**src/rtl/uart_rx_cfg.sv**
```systemverilog
// Configurable UART receiver: 2-flop synchroniser, 3-sample majority voting per bit,
// optional parity, 1 or 2 stop bits, frame-error / break detection with line recovery.
module uart_rx_cfg #(
    parameter int CLK_FREQ  = 100_000_000,
    parameter int BAUD_RATE = 115200,
    parameter int DATA_BITS = 8,
    parameter int PARITY    = 0,
    parameter int STOP_BITS = 1
) (
    input  logic                 clk,
    input  logic                 rst_n,
    input  logic                 rx,
    output logic [DATA_BITS-1:0] data,
    output logic                 data_valid,
    output logic                 parity_err,
    output logic                 frame_err,
    output logic                 break_det,
    output logic                 busy
);
    localparam int CPB = CLK_FREQ / BAUD_RATE;
    localparam int CW  = (CPB > 1) ? $clog2(CPB) : 1;
    localparam int BW  = $clog2(DATA_BITS);
    localparam logic [CW-1:0] CNT_LAST = CW'(CPB - 1);
    localparam logic [CW-1:0] MID_M1   = CW'(CPB / 2 - 1);
    localparam logic [CW-1:0] MID      = CW'(CPB / 2);
    localparam logic [CW-1:0] MID_P1   = CW'(CPB / 2 + 1);
    localparam logic [BW-1:0] BIT_LAST = BW'(DATA_BITS - 1);

    generate
        if (CPB < 8) begin : g_bad_cpb
            $error("uart_rx_cfg: CLK_FREQ/BAUD_RATE must be at least 8");
        end
        if (DATA_BITS < 5 || DATA_BITS > 9) begin : g_bad_bits
            $error("uart_rx_cfg: DATA_BITS must be 5..9");
        end
        if (PARITY < 0 || PARITY > 2) begin : g_bad_par
            $error("uart_rx_cfg: PARITY must be 0, 1 or 2");
        end
        if (STOP_BITS < 1 || STOP_BITS > 2) begin : g_bad_stop
            $error("uart_rx_cfg: STOP_BITS must be 1 or 2");
        end
    endgenerate

    typedef enum logic [2:0] {
        S_IDLE, S_START, S_DATA, S_PARITY, S_STOP, S_RECOVER
    } state_t;

    function automatic logic maj3(input logic a, input logic b, input logic c);
        return (a & b) | (a & c) | (b & c);
    endfunction

    // Odd mode wants XOR(payload, parity bit) = 1, even mode wants 0.
    function automatic logic par_mismatch(input logic [DATA_BITS-1:0] payload, input logic pbit);
        return (^{payload, pbit}) ^ ((PARITY == 1) ? 1'b1 : 1'b0);
    endfunction

    logic                 sync1_q, rxs_q;
    state_t               state_q, state_d;
    logic [CW-1:0]        cnt_q, cnt_d;
    logic [BW-1:0]        bit_idx_q, bit_idx_d;
    logic                 stop_idx_q, stop_idx_d;
    logic [DATA_BITS-1:0] shreg_q, shreg_d;
    logic                 par_bit_q, par_bit_d;
    logic                 par_err_q, par_err_d;
    logic                 v0_q, v0_d, v1_q, v1_d;
    logic [DATA_BITS-1:0] data_q, data_d;
    logic                 data_valid_q, data_valid_d;
    logic                 parity_err_q, parity_err_d;
    logic                 frame_err_q, frame_err_d;
    logic                 break_det_q, break_det_d;
    logic                 busy_q, busy_d;
    logic                 voted_s, decide_s, wrap_s;
    logic [CW-1:0]        cnt_inc_s;

    // Two-flop synchroniser for the asynchronous serial line (idle high).
    always_ff @(posedge clk or negedge rst_n) begin
        if (!rst_n) begin
            sync1_q <= 1'b1;
            rxs_q   <= 1'b1;
        end else begin
            sync1_q <= rx;
            rxs_q   <= sync1_q;
        end
    end

    // Next-state and registered-output logic for the receive FSM.
    always_comb begin
        state_d      = state_q;
        cnt_d        = cnt_q;
        bit_idx_d    = bit_idx_q;
        stop_idx_d   = stop_idx_q;
        shreg_d      = shreg_q;
        par_bit_d    = par_bit_q;
        par_err_d    = par_err_q;
        data_d       = data_q;
        data_valid_d = 1'b0;
        parity_err_d = 1'b0;
        frame_err_d  = 1'b0;
        break_det_d  = 1'b0;
        voted_s      = maj3(v0_q, v1_q, rxs_q);
        decide_s     = (cnt_q == MID_P1);
        wrap_s       = (cnt_q == CNT_LAST);
        cnt_inc_s    = wrap_s ? {CW{1'b0}} : (cnt_q + CW'(1));
        v0_d         = (cnt_q == MID_M1) ? rxs_q : v0_q;
        v1_d         = (cnt_q == MID) ? rxs_q : v1_q;

        case (state_q)
            S_IDLE: begin
                cnt_d = {CW{1'b0}};
                if (!rxs_q) begin
                    state_d = S_START;
                end else begin
                    state_d = S_IDLE;
                end
            end
            S_START: begin
                cnt_d = cnt_inc_s;
                if (decide_s && voted_s) begin
                    state_d = S_IDLE;
                    cnt_d   = {CW{1'b0}};
                end else if (wrap_s) begin
                    state_d   = S_DATA;
                    bit_idx_d = {BW{1'b0}};
                    par_bit_d = 1'b0;
                    par_err_d = 1'b0;
                end else begin
                    state_d = S_START;
                end
            end
            S_DATA: begin
                cnt_d = cnt_inc_s;
                if (decide_s) begin
                    shreg_d = {voted_s, shreg_q[DATA_BITS-1:1]};
                end else if (wrap_s) begin
                    if (bit_idx_q == BIT_LAST) begin
                        state_d    = (PARITY != 0) ? S_PARITY : S_STOP;
                        stop_idx_d = 1'b0;
                    end else begin
                        bit_idx_d = bit_idx_q + BW'(1);
                    end
                end else begin
                    state_d = S_DATA;
                end
            end
            S_PARITY: begin
                cnt_d = cnt_inc_s;
                if (decide_s) begin
                    par_bit_d = voted_s;
                    par_err_d = par_mismatch(shreg_q, voted_s);
                end else if (wrap_s) begin
                    state_d    = S_STOP;
                    stop_idx_d = 1'b0;
                end else begin
                    state_d = S_PARITY;
                end
            end
            S_STOP: begin
                cnt_d = cnt_inc_s;
                if (decide_s) begin
                    if (!voted_s) begin
                        // An all-zero frame (payload, parity, stop) is a break, not a framing error.
                        if ((shreg_q == {DATA_BITS{1'b0}}) && !par_bit_q) begin
                            break_det_d = 1'b1;
                        end else begin
                            frame_err_d = 1'b1;
                        end
                        state_d = S_RECOVER;
                        cnt_d   = {CW{1'b0}};
                    end else if (stop_idx_q == 1'(STOP_BITS - 1)) begin
                        data_d       = shreg_q;
                        data_valid_d = 1'b1;
                        parity_err_d = par_err_q;
                        state_d      = S_IDLE;
                        cnt_d        = {CW{1'b0}};
                    end else begin
                        state_d = S_STOP;
                    end
                end else if (wrap_s) begin
                    stop_idx_d = 1'b1;
                end else begin
                    state_d = S_STOP;
                end
            end
            S_RECOVER: begin
                if (!rxs_q) begin
                    cnt_d = {CW{1'b0}};
                end else if (wrap_s) begin
                    state_d = S_IDLE;
                    cnt_d   = {CW{1'b0}};
                end else begin
                    cnt_d = cnt_q + CW'(1);
                end
            end
            default: begin
                state_d = S_IDLE;
                cnt_d   = {CW{1'b0}};
            end
        endcase
        busy_d = (state_d != S_IDLE);
    end

    // State, datapath and output registers.
    always_ff @(posedge clk or negedge rst_n) begin
        if (!rst_n) begin
            state_q      <= S_IDLE;
            cnt_q        <= {CW{1'b0}};
            bit_idx_q    <= {BW{1'b0}};
            stop_idx_q   <= 1'b0;
            shreg_q      <= {DATA_BITS{1'b0}};
            par_bit_q    <= 1'b0;
            par_err_q    <= 1'b0;
            v0_q         <= 1'b0;
            v1_q         <= 1'b0;
            data_q       <= {DATA_BITS{1'b0}};
            data_valid_q <= 1'b0;
            parity_err_q <= 1'b0;
            frame_err_q  <= 1'b0;
            break_det_q  <= 1'b0;
            busy_q       <= 1'b0;
        end else begin
            state_q      <= state_d;
            cnt_q        <= cnt_d;
            bit_idx_q    <= bit_idx_d;
            stop_idx_q   <= stop_idx_d;
            shreg_q      <= shreg_d;
            par_bit_q    <= par_bit_d;
            par_err_q    <= par_err_d;
            v0_q         <= v0_d;
            v1_q         <= v1_d;
            data_q       <= data_d;
            data_valid_q <= data_valid_d;
            parity_err_q <= parity_err_d;
            frame_err_q  <= frame_err_d;
            break_det_q  <= break_det_d;
            busy_q       <= busy_d;
        end
    end

    assign data       = data_q;
    assign data_valid = data_valid_q;
    assign parity_err = parity_err_q;
    assign frame_err  = frame_err_q;
    assign break_det  = break_det_q;
    assign busy       = busy_q;
endmodule

```
**config.mk**
```make
export PLATFORM = ihp-sg13g2
export DESIGN_NAME = uart_rx_cfg
export DESIGN_NICKNAME = d
export VERILOG_FILES = /design/src/rtl/uart_rx_cfg.sv
export SDC_FILE = /design/constraint.sdc
export NUM_CORES = 1
export LEC_CHECK = 0
export BUFFER_PORTS_ARGS = -buffer_cell sg13g2_buf_2
export CORE_MARGIN = 20
export CORE_UTILIZATION = 60
export CTS_BUF_LIST = sg13g2_buf_8
export DETAILED_ROUTE_END_ITERATION = 10
export PLACE_DENSITY = 0.89
export SKIP_CTS_REPAIR_TIMING = 1
export SLEW_MARGIN = 20
export SYNTH_ARGS = -nofsm -noshare
export SYNTH_HDL_FRONTEND = slang
export SYNTH_SLANG_ARGS = --single-unit
```
**constraint.sdc**
```tcl
create_clock -name clk -period 1.35 [get_ports clk]
set_input_delay 0.405 -clock clk [delete_from_list [all_inputs] [get_ports clk]]
set_output_delay 0.405 -clock clk [all_outputs]
set_load 0.03 [all_outputs]
```
Word-level counts from Yosys, hierarchy flattened
Index checks and enable logic that the tools add are counted.
- register bits after elaboration: 44
- bits of input ports: 3
- output and inout port bits: 13
- word-level logic and storage cells: 119
- add/subtract/negate cells: 2
- equal/unequal tests: 21
- mux-type cells: 57
- bitwise logic cells: 6
- reductions and logical operators: 16
- operators by type and width (cell ; number):
    2-to-1 mux 10 bit ; 6
    2-to-1 mux 3 bit ; 16
    case mux 10 bit (4 select lines) ; 1
    == test 10 x 9 -> 1 bit (second input constant) ; 3
    2-to-1 mux 1 bit ; 27
    inequality test 2 bit (second input constant) ; 11
    case mux 3 bit (6 select lines) ; 1
    adder 10 x 1 -> 10 bit (second input constant) ; 1
    == test 10 bit (second input constant) ; 1
    == test 3 bit (second input constant) ; 3
    parity 9 bit ; 1
    zero test 8 bit ; 1
    AND reduction 4 bit ; 2
    AND reduction 8 bit ; 1
    == test 3 x 2 -> 1 bit (second input constant) ; 2
    case mux 3 bit (2 select lines) ; 1
    AND reduction 6 bit ; 1
    nonzero test 3 bit ; 2
    2-to-1 mux 2 bit ; 2
    case mux 1 bit (2 select lines) ; 2
    nonzero test 2 bit ; 2
    adder 3 x 1 -> 3 bit (second input constant) ; 1
    AND 1 bit ; 3
    == test 3 x 1 -> 1 bit (second input constant) ; 1
    other kinds (8) ; 10

Logic depth before layout (Yosys ltp)
Gate-level depths: netlist of the first run.
- depth in word-level cells: 7
- mapped depth: 7
- depth with buffers taken out: 6

Worst setup path after synthesis of the first run
OpenSTA, ideal clock, no wires.
- path type: reg-to-reg
- start: register cnt_q[7]
- end: register data_q[0] (netlist: data[0])
- setup time: 0.122 ns
- data arrival time: 1.012 ns
- required time: 1.228 ns
- path slack: 0.216 ns
- stages on the path, launching flop included: 6
- buffers on the path: 0
- clock period less this slack: 1.134 ns
- cells stage by stage: dfrbpq_1 inv_4 nor4_2 nand4_1 nor2_2 mux2_1
- cells in the longest elaborated chain, start to end: 2
- ends and longest elaborated chain (what ; line ; RTL):
    start, declared ; 59 ; logic [CW-1:0] cnt_q, cnt_d;
    start signal, assigned ; 206 ; cnt_q <= {CW{1'b0}};
    start signal, assigned ; 222 ; cnt_q <= cnt_d;
    == test 10 x 9 -> 1 bit ; 101 ; decide_s = (cnt_q == MID_P1);
    AND reduction 4 bit (no source line) ; n/a ;
    end signal, assigned ; 214 ; data_q <= {DATA_BITS{1'b0}};
    end signal, assigned ; 230 ; data_q <= data_d;
    end, declared ; 66 ; logic [DATA_BITS-1:0] data_q, data_d;
Every way passes these cells.
A chain may end at the register's enable or synchronous reset.

Final worst setup path of the first run
- start: register cnt_q[1]
- end: register shreg_q[2]
- cells in the longest elaborated chain, start to end: 2
- ends and longest elaborated chain (what ; line ; RTL):
    == test 10 x 9 -> 1 bit ; 101 ;
    AND reduction 2 bit (no source line) ; n/a ;
    end signal, assigned ; 209 ; shreg_q <= {DATA_BITS{1'b0}};
    end signal, assigned ; 225 ; shreg_q <= shreg_d;
    end, declared ; 62 ; logic [DATA_BITS-1:0] shreg_q, shreg_d;
Every way passes these cells.

==> results of run 1 <==
per-stage QoR:
stage | TNS, ps | setup slack (ps) | area (µm²) | hold WS (ps) | total power [µW]
CTS | 0 | 3.85 | 4390 | 195 | 2980
detailed placement | 0 | 13.7 | 4150 | 187 | 2170
global route | -524 | -67.1 | 4520 | 196 | 3070
global placement | 0 | 101 | 4150 | 186 | 2160
finish | -55.8 | -15.4 | 4520 | 194 | 2980
floorplan | 0 | 216 | 3850 | 184 | 2100
worst max-delay path, cell delays in order (launching register included):
cell and delay, ps:
dfrbpq_1 240, nand2_2 120, nor4_2 220, and2_2 200
nand3b_1 160, buf_4 160, mux2_1 150
logic make-up after synthesis:
| family | after synthesis | share of synthesized area, % |
|---|---|---|
| AO/OA/AOI/OAI | 33 | 8.53 |
| XOR/XNOR | 17 | 6.41 |
| buffers and inverters | 12 | 2.36 |
| multiplexers | 15 | 7.07 |
| AND/OR/NAND/NOR | 80 | 19.7 |
| flip-flops | 44 | 56.0 |
cell type report:
cell class                      instances  share of cell area [%]
Clock buffer                            9                    4.70
Clock inverter                          4                   0.482
Inverter                                9                    1.20
Multi-Input combinational cell        145                    35.8
Sequential cell                        44                    47.7
Timing Repair Buffer                   52                    10.2
Yosys cell counts (all sizes together):
library cell | instances | area share [%]
a21oi | 9 | 2.4
nand4 | 6 | 1.7
o21ai | 18 | 4.2
or2 | 2 | 0.47
mux2 | 15 | 7.1
nor4 | 3 | 1.4
a21o | 4 | 1.3
nand2b | 4 | 0.94
a22oi | 2 | 0.56
and2 | 7 | 1.7
xnor2 | 14 | 5.3
nor2 | 9 | 1.9
dfrbpq | 44 | 56
xor2 | 3 | 1.1
or4 | 1 | 0.38
nand3 | 11 | 2.6
nand3b | 3 | 0.99
nor2b | 6 | 1.4
buf | 3 | 0.94
inv | 9 | 1.4
nor3 | 11 | 2.8
nand2 | 17 | 3.4
flip-flops by register name, summed over array words and instances (netlist names):
| signal | cells |
|---|---|
| state_q | 3 |
| cnt_q | 10 |
| parity_err | 1 |
| data_valid | 1 |
| stop_idx_q | 1 |
| data | 8 |
| busy | 1 |
| par_err_q | 1 |
| par_bit_q | 1 |
| frame_err | 1 |
| sync1_q | 1 |
| v0_q | 1 |
| rxs_q | 1 |
| shreg_q | 8 |
| bit_idx_q | 3 |
| break_det | 1 |
| v1_q | 1 |
layer usage:
layer	GRT usage (%)	up-vias	part of all wire, %
Metal5	0	-	0
Metal4	0	0	4.9
Metal3	9.50	52	41
Metal2	17.6	753	54
Metal1	-	866	-
report_power, final:
group,total [µW],internal [µW],switching (µW)
clock,819,498,321
sequential,1960,1890,73.6
combinational,196,96.0,99.8
path summary, 6_finish.rpt:
kind                            startpoint         end  slack (ps)  cells past startpoint
min in group asynchronous            rst_n     data[2]         470                      1
worst min-delay path               sync1_q       rxs_q         190                      0
worst max-delay path              cnt_q[1]  shreg_q[2]         -20                      6
worst min register to register     sync1_q       rxs_q         190                      0
max in group asynchronous            rst_n   par_bit_q         530                      3
worst max register to register    cnt_q[1]  shreg_q[2]         -20                      6
==> impl_metrics.json, run 1 <==
{
  "max_freq_ghz": 0.732,
  "cp_max_fo": 8,
  "die_area_um2": 14400,
  "synth_cell_types": 30,
  "period_share_pct": 101,
  "yosysWarnings": 1,
  "p_leak_uw": 0.126,
  "num_rows": 20,
  "pin_count": 16,
  "tapCellCount": 0,
  "tritoncts": "built",
  "worstMarginPinSlew_ps": 275,
  "hold_viol_final": 0,
  "dieHeight_um": 120,
  "clkTransAtPathRegs_ps": 30,
  "skew_ps": 4.40,
  "synth-seq-area-share_pct": 56.0,
  "violations": "negative setup slack",
  "relSlewSlack_pct": 89.0,
  "drtIter0Drc": 120,
  "syn2layout_area_growth_pct": 17.4,
  "grt_pass1_vias": 1619,
  "htreeDepth": 3,
  "yosys_register_bits": 44,
  "regArea_um2": 2160,
  "coreArea_um2": 6020,
  "final_max_slew_viol_count": 0,
  "syn_avg_cell_area_um2": 19.2,
  "postRouteAntennaNets": 0,
  "syn-cell-area_um2": 3850,
  "fin_cells": 263,
  "wl_metal3_um": 2700,
  "end_kind": "register",
  "finalWorstPathRequiredPeriod_ps": 1370,
  "cts_root_buf": "buf_8",
  "power.density_nw_per_um2": 659,
  "grt_max_degree": 9,
  "cp.required_ps": 1400,
  "start_util_pct": 63.9,
  "vias": 1671,
  "routed-wl-metal4_um": 324,
  "syn_nets": 204,
  "grt_overflow_total": 0,
  "critical_path_class": "reg2reg",
  "nNetsFinal": 264,
  "startpoint_type": "register",
  "drc_errors": 0,
  "grt_use_total_pct": 6.52,
  "clock-sinks": 44,
  "via_per_inst": 6.35,
  "clk_latency_ps": 170,
  "final_cell_mix": "dfrbpq_1 (44), buf_1 (29), buf_2 (19)",
  "drt_wl_total_um": 6570,
  "firstDrtPassIters": 4,
  "final_common_cell": "dfrbpq_1",
  "dp_cells": 238,
  "antenna_found_initial": 0,
  "fin_util_pct": 75.1,
  "wl_metal2_um": 3540,
  "outcome": "complete, but fails checks",
  "multi_input_area_um2": 1620,
  "maxCapViolCount": 0,
  "cts_buffers": 9,
  "globalplace.congestion": 0.463,
  "layout_setup_ws_ps": -15.4,
  "drv_fanout": 0,
  "synth_cells": 201,
  "wl_per_cell_um": 25.0,
  "dp.final_hpwl_um": 4930,
  "cp_data_arrival_time_ps": 1410,
  "clk_path_buf_depth": 2,
  "diodes": 0,
  "fillCellCount": 242,
  "layout-drive-gt1-share_pct": 17.9,
  "worstHoldPathType": "reg2reg",
  "port_buffers": 15,
  "die_x_um": 120,
  "rsz0062_at_grt": "true",
  "ir_drop_mv": 5.54,
  "grt_pass1_wl_um": 10300,
  "setup_viol": 5
}
Power figures use the tool's default switching activity.
==> run 2: changes to the inputs <==
RECOVER_POWER = 50   (was not set)
TNS_END_PERCENT = 50   (was not set)
==> run 2 against run 1 <==
- the run still ends with negative setup slack unresolved
- register-to-register slack is essentially flat
- first-iteration DRC count is 25% lower
- highest routed layer unchanged
- worst setup slack improved by 6.2 ps
- largest power group unchanged
==> impl_metrics.json, run 2 (synthesis results as in run 1) <==
{
  "outcome": "complete, but fails checks",
  "violations": "negative setup slack",
  "clkTransAtPathRegs_ps": 30,
  "drt_wl_total_um": 6780,
  "fin_cells": 261,
  "regMostFlops": "cnt_q",
  "syn2layout_area_growth_pct": 16.3,
  "start_util_pct": 63.9,
  "power.density_nw_per_um2": 666,
  "die_area_um2": 14400,
  "r2r-start": "cnt_q[1]",
  "max_freq_ghz": 0.736,
  "final_max_slew_viol_count": 0,
  "p_leak_uw": 0.127,
  "critPathSlowestCell": "nor4_2",
  "period_share_pct": 101,
  "wl_per_cell_um": 26.0,
  "finalWorstPathRequiredPeriod_ps": 1360,
  "grt_pass1_wl_um": 10300,
  "r2r_slack_ps": -9,
  "die_x_um": 120,
  "relSlewSlack_pct": 87.7,
  "internal_power_uw": 2480,
  "rsz0062_at_grt": "true",
  "crit_start": "cnt_q[1]",
  "pre_cts_ws_ps": 13.7,
  "num_rows": 20,
  "cp_data_arrival_time_ps": 1410,
  "tritoncts": "built",
  "p_comb_share_pct": 6.6,
  "nNetsFinal": 262,
  "drv_fanout": 0,
  "layout-drive-gt1-share_pct": 15.7,
  "port_buffers": 15,
  "wl_metal2_um": 3590,
  "globalplace.congestion": 0.463,
  "tapCellCount": 0,
  "ir_drop_mv": 6.02,
  "power_switching_uw": 498,
  "postRouteAntennaNets": 0,
  "coreArea_um2": 6020,
  "vias": 1690,
  "largest_reg_flops": 10,
  "cp_max_fo": 8,
  "end_kind": "register",
  "routed-wl-metal4_um": 506,
  "cts_buffers": 9,
  "grt_pass1_vias": 1619,
  "setup_viol": 3,
  "startpoint_type": "register",
  "grt_overflow_total": 0,
  "firstDrtPassIters": 4,
  "htreeDepth": 3,
  "final_common_cell": "dfrbpq_1",
  "maxCapViolCount": 0,
  "dp_cells": 238,
  "skew_ps": 3.86,
  "drtIter0Drc": 90,
  "max_stage_delay_ps": 240,
  "worstHoldPathType": "reg2reg",
  "crit_chain": "nand2_2 > nor4_2 > and2_2 > nand3b_1 > buf_4 > mux2_1",
  "pin_count": 16,
  "swShare_pct": 16.7,
  "hold_viol_final": 0,
  "dieHeight_um": 120,
  "dp.final_hpwl_um": 4930,
  "p_clk_share_pct": 27.5,
  "cp.required_ps": 1400,
  "antenna_found_initial": 0,
  "wl_metal3_um": 2690,
  "p_seq_share_pct": 66.0,
  "final_cell_mix": "dfrbpq_1 (43), buf_1 (34), o21ai_1 (18)",
  "grt_max_degree": 9,
  "critical_path_class": "reg2reg",
  "worstMarginPinSlew_ps": 309,
  "diodes": 0,
  "clk_path_buf_depth": 2,
  "layout_setup_ws_ps": -9.21,
  "worstReg2RegEnd": "shreg_q[2]",
  "clock-sinks": 44,
  "drc_errors": 0,
  "clk_latency_ps": 170,
  "grt_use_total_pct": 6.52,
  "cp-endpoint": "shreg_q[2]",
  "cts_root_buf": "buf_8",
  "via_per_inst": 6.48,
  "r2r_cells": 6
}
run 2: changes by cell type in the layout (fill, tap and decap cells not counted), sizes merged:
cell / before / now
buf: 61 / 59
run 2: metal layers:
layer | global-route usage (%) | share of wire, % | vias to the layer above
Metal5 | 0 | 0 | -
Metal4 | 0 | 7.5 | 0
Metal3 | 9.50 | 40 | 76
Metal2 | 17.6 | 53 | 755
Metal1 | - | - | 859
run 2: layout make-up:
type,instances,area [µm²]
clock buffers,9,212
clock inverters,4,21.8
fillers,248,1550
inverters,9,54.4
multi-input cells,145,1620
flip-flops and latches,44,2160
repair buffers,50,412
run 2: critical path: cells and delay by family, from the launching register on:
family,cells,cell delay (ps)
buffers and inverters,1,160
AND/OR/NAND/NOR,4,710
flip-flops,1,220
multiplexers,1,150
run 2: worst min path at each step:
stage	startpoint	endpoint	slack, ps	depth (start not counted)
floorplan	sync1_q	rxs_q	180	0
global placement	sync1_q	rxs_q	190	0
detailed placement	sync1_q	rxs_q	190	0
CTS	sync1_q	rxs_q	190	0
global route	sync1_q	rxs_q	200	0
finish	sync1_q	rxs_q	190	0
run 2: stage by stage:
stage / TNS [ps] / util [%] / area [µm²] / hold WS (ps) / power (µW)
2_1_floorplan: 0 / - / 3850 / 184 / 2100
3_3_place_gp: 0 / 69.0 / 4150 / 186 / 2160
3_5_place_dp: 0 / 69.0 / 4150 / 187 / 2170
4_1_cts: 0 / 72.9 / 4390 / 195 / 2980
5_1_grt: -388 / 74.3 / 4480 / 196 / 3080
6_report: -21.3 / 74.3 / 4480 / 194 / 2980
run 2: power by group through the flow:
stage / combinational (µW) / sequential, µW / clock (µW)
after floorplan: 129 / 1970 / 0
after global placement: 184 / 1970 / 0
after detailed placement: 189 / 1980 / 0
after CTS: 190 / 1960 / 831
after global routing: 218 / 1980 / 880
final: 196 / 1970 / 819
==> run 3: changes to the inputs <==
--- a/config.mk
+++ b/config.mk
@@ -8,8 +8,8 @@
 export BUFFER_PORTS_ARGS = -buffer_cell sg13g2_buf_2
 export CORE_MARGIN = 20
-export CORE_UTILIZATION = 60
+export CORE_UTILIZATION = 35
 export CTS_BUF_LIST = sg13g2_buf_8
 export DETAILED_ROUTE_END_ITERATION = 10
-export PLACE_DENSITY = 0.89
+export PLACE_DENSITY = 0.59
 export RECOVER_POWER = 50
 export SKIP_CTS_REPAIR_TIMING = 1
==> constraint.sdc (replaced) <==
create_clock -name clk -period 1.35 [get_ports clk]
set_input_delay 0.405 -clock clk [delete_from_list [all_inputs] [get_ports clk]]
set_output_delay 0.405 -clock clk [all_outputs]
set_load 0.05 [all_outputs]
==> run 3 against run 2 <==
- the flow now finishes without violations
- fmax is 7.9% higher
- count of clock-buffer cells in the layout stayed put
- total power is 0.60% lower
- critical path depth is 1 higher
- clock skew hardly changed
- sequential power hardly changed
- non-clock buffer count is 12 lower
==> impl_metrics.json, run 3 (synthesis results as in run 1) <==
{
  "worstHoldPathType": "reg2reg",
  "final_common_cell": "dfrbpq_1",
  "dieHeight_um": 145,
  "p_clk_share_pct": 27.7,
  "final_max_slew_viol_count": 0,
  "cts_buffers": 9,
  "rsz0062_at_grt": "true",
  "r2r_cells": 7,
  "critPathSlowestCell": "dfrbpq_1",
  "p_seq_share_pct": 66.4,
  "grt_use_total_pct": 3.95,
  "swShare_pct": 16.5,
  "finalWorstPathRequiredPeriod_ps": 1260,
  "num_rows": 27,
  "ir_drop_mv": 5.84,
  "pre_cts_ws_ps": 98.1,
  "dp.final_hpwl_um": 4330,
  "clk_path_buf_depth": 2,
  "grt_max_degree": 9,
  "cp_data_arrival_time_ps": 1300,
  "vias": 1484,
  "drc_errors": 0,
  "syn2layout_area_growth_pct": 13.2,
  "layout-drive-gt1-share_pct": 13.7,
  "worstMarginPinSlew_ps": 291,
  "postRouteAntennaNets": 0,
  "port_buffers": 15,
  "maxCapViolCount": 0,
  "fillCellCount": 666,
  "p_comb_share_pct": 5.8,
  "clk_latency_ps": 170,
  "end_kind": "register",
  "regMostFlops": "cnt_q",
  "setup_viol": 0,
  "grt_overflow_total": 0,
  "min_path_cells": 0,
  "p_leak_uw": 0.415,
  "pin_count": 16,
  "htreeDepth": 3,
  "multi_input_area_um2": 1600,
  "grt_pass1_wl_um": 9430,
  "wl_per_cell_um": 23.1,
  "max_freq_ghz": 0.794,
  "tritoncts": "built",
  "drv_fanout": 0,
  "design_area_um2": 4360,
  "cp.required_ps": 1390,
  "crit_chain": "nand2_2 > nor4_2 > buf_1 > nand3_1 > a22oi_1 > a21oi_1 > nand4_1",
  "max_stage_delay_ps": 210,
  "firstDrtPassIters": 4,
  "globalplace.congestion": 0.500,
  "via_per_inst": 5.96,
  "clock-sinks": 44,
  "period_share_pct": 93.3,
  "startpoint_type": "register",
  "die_x_um": 145,
  "tapCellCount": 0,
  "layout_setup_ws_ps": 90.3,
  "critical_path_class": "reg2reg",
  "outcome": "finished, final reports clean",
  "start_util_pct": 36.1,
  "relSlewSlack_pct": 88.4,
  "clkTransAtPathRegs_ps": 30,
  "diodes": 0,
  "power.density_nw_per_um2": 680,
  "largest_reg_flops": 10,
  "nNetsFinal": 250,
  "drtIter0Drc": 51,
  "coreArea_um2": 10700,
  "skew_ps": 3.41,
  "crit_buf_inv": 1,
  "die_area_um2": 21000,
  "final_cell_mix": "dfrbpq_1 (44), buf_1 (24), o21ai_1 (18)",
  "cts_root_buf": "buf_8",
  "regArea_um2": 2160,
  "internal_power_uw": 2470,
  "antenna_found_initial": 0,
  "cp_max_fo": 4,
  "power_switching_uw": 490,
  "drt_wl_total_um": 5740,
  "grt_pass1_vias": 1595,
  "cp_top_family": "simple AND/OR/NAND/NOR gates",
  "crit_cells": 7,
  "hold_viol_final": 0,
  "postPlaceCellArea_um2": 4130
}
## run 3: power groups by stage
| stage | sequential, µW | combinational [µW] | clock [µW] |
|---|---|---|---|
| finish | 1970 | 173 | 822 |
| global placement | 1980 | 177 | 0 |
| floorplan | 1970 | 129 | 0 |
| detailed placement | 1990 | 176 | 0 |
| global route | 1980 | 198 | 887 |
| CTS | 1970 | 179 | 841 |
## run 3: final cells by class
type	instances	share of cell area, %
multi-input combinational	145	36.8
inverter	9	1.25
sequential	44	49.4
timing repair buffer	38	7.16
clock buffer	9	4.87
clock inverter	4	0.499
## run 3: worst register-to-register path: stages (launching register included)
cell and delay, ps:
dfrbpq_1 210, nand2_2 70, nor4_2 210, buf_1 170, nand3_1 190, a22oi_1 150
a21oi_1 70, nand4_1 60
## run 3: metal layers
| layer | vias to the layer above | wire length [µm] | global-route usage, % |
|---|---|---|---|
| Metal3 | 9 | 2630 | 6.70 |
| Metal5 | - | 0 | 0 |
| Metal1 | 828 | - | - |
| Metal2 | 647 | 3060 | 9.37 |
| Metal4 | 0 | 55 | 0 |
## run 3: worst paths after layout
path / from / to / slack (ps)
setup reg to reg: cnt_q[5] / busy / 90
max in group asynchronous: rst_n / rxs_q / 290
setup / recovery: cnt_q[5] / busy / 90
hold / removal: sync1_q / rxs_q / 190
min in group asynchronous: rst_n / data[3] / 530
hold reg to reg: sync1_q / rxs_q / 190
## run 3: stage by stage
step	util, %	power, µW	setup TNS, ps	std cells	hold slack (ps)
3_5_place_dp	38.7	2160	0	233	186
6_report	40.8	2960	0	249	194
3_3_place_gp	38.7	2160	0	233	188
4_1_cts	40.9	2990	0	246	195
5_1_grt	40.8	3070	-1.47	249	201
2_1_floorplan	-	2100	0	201	184
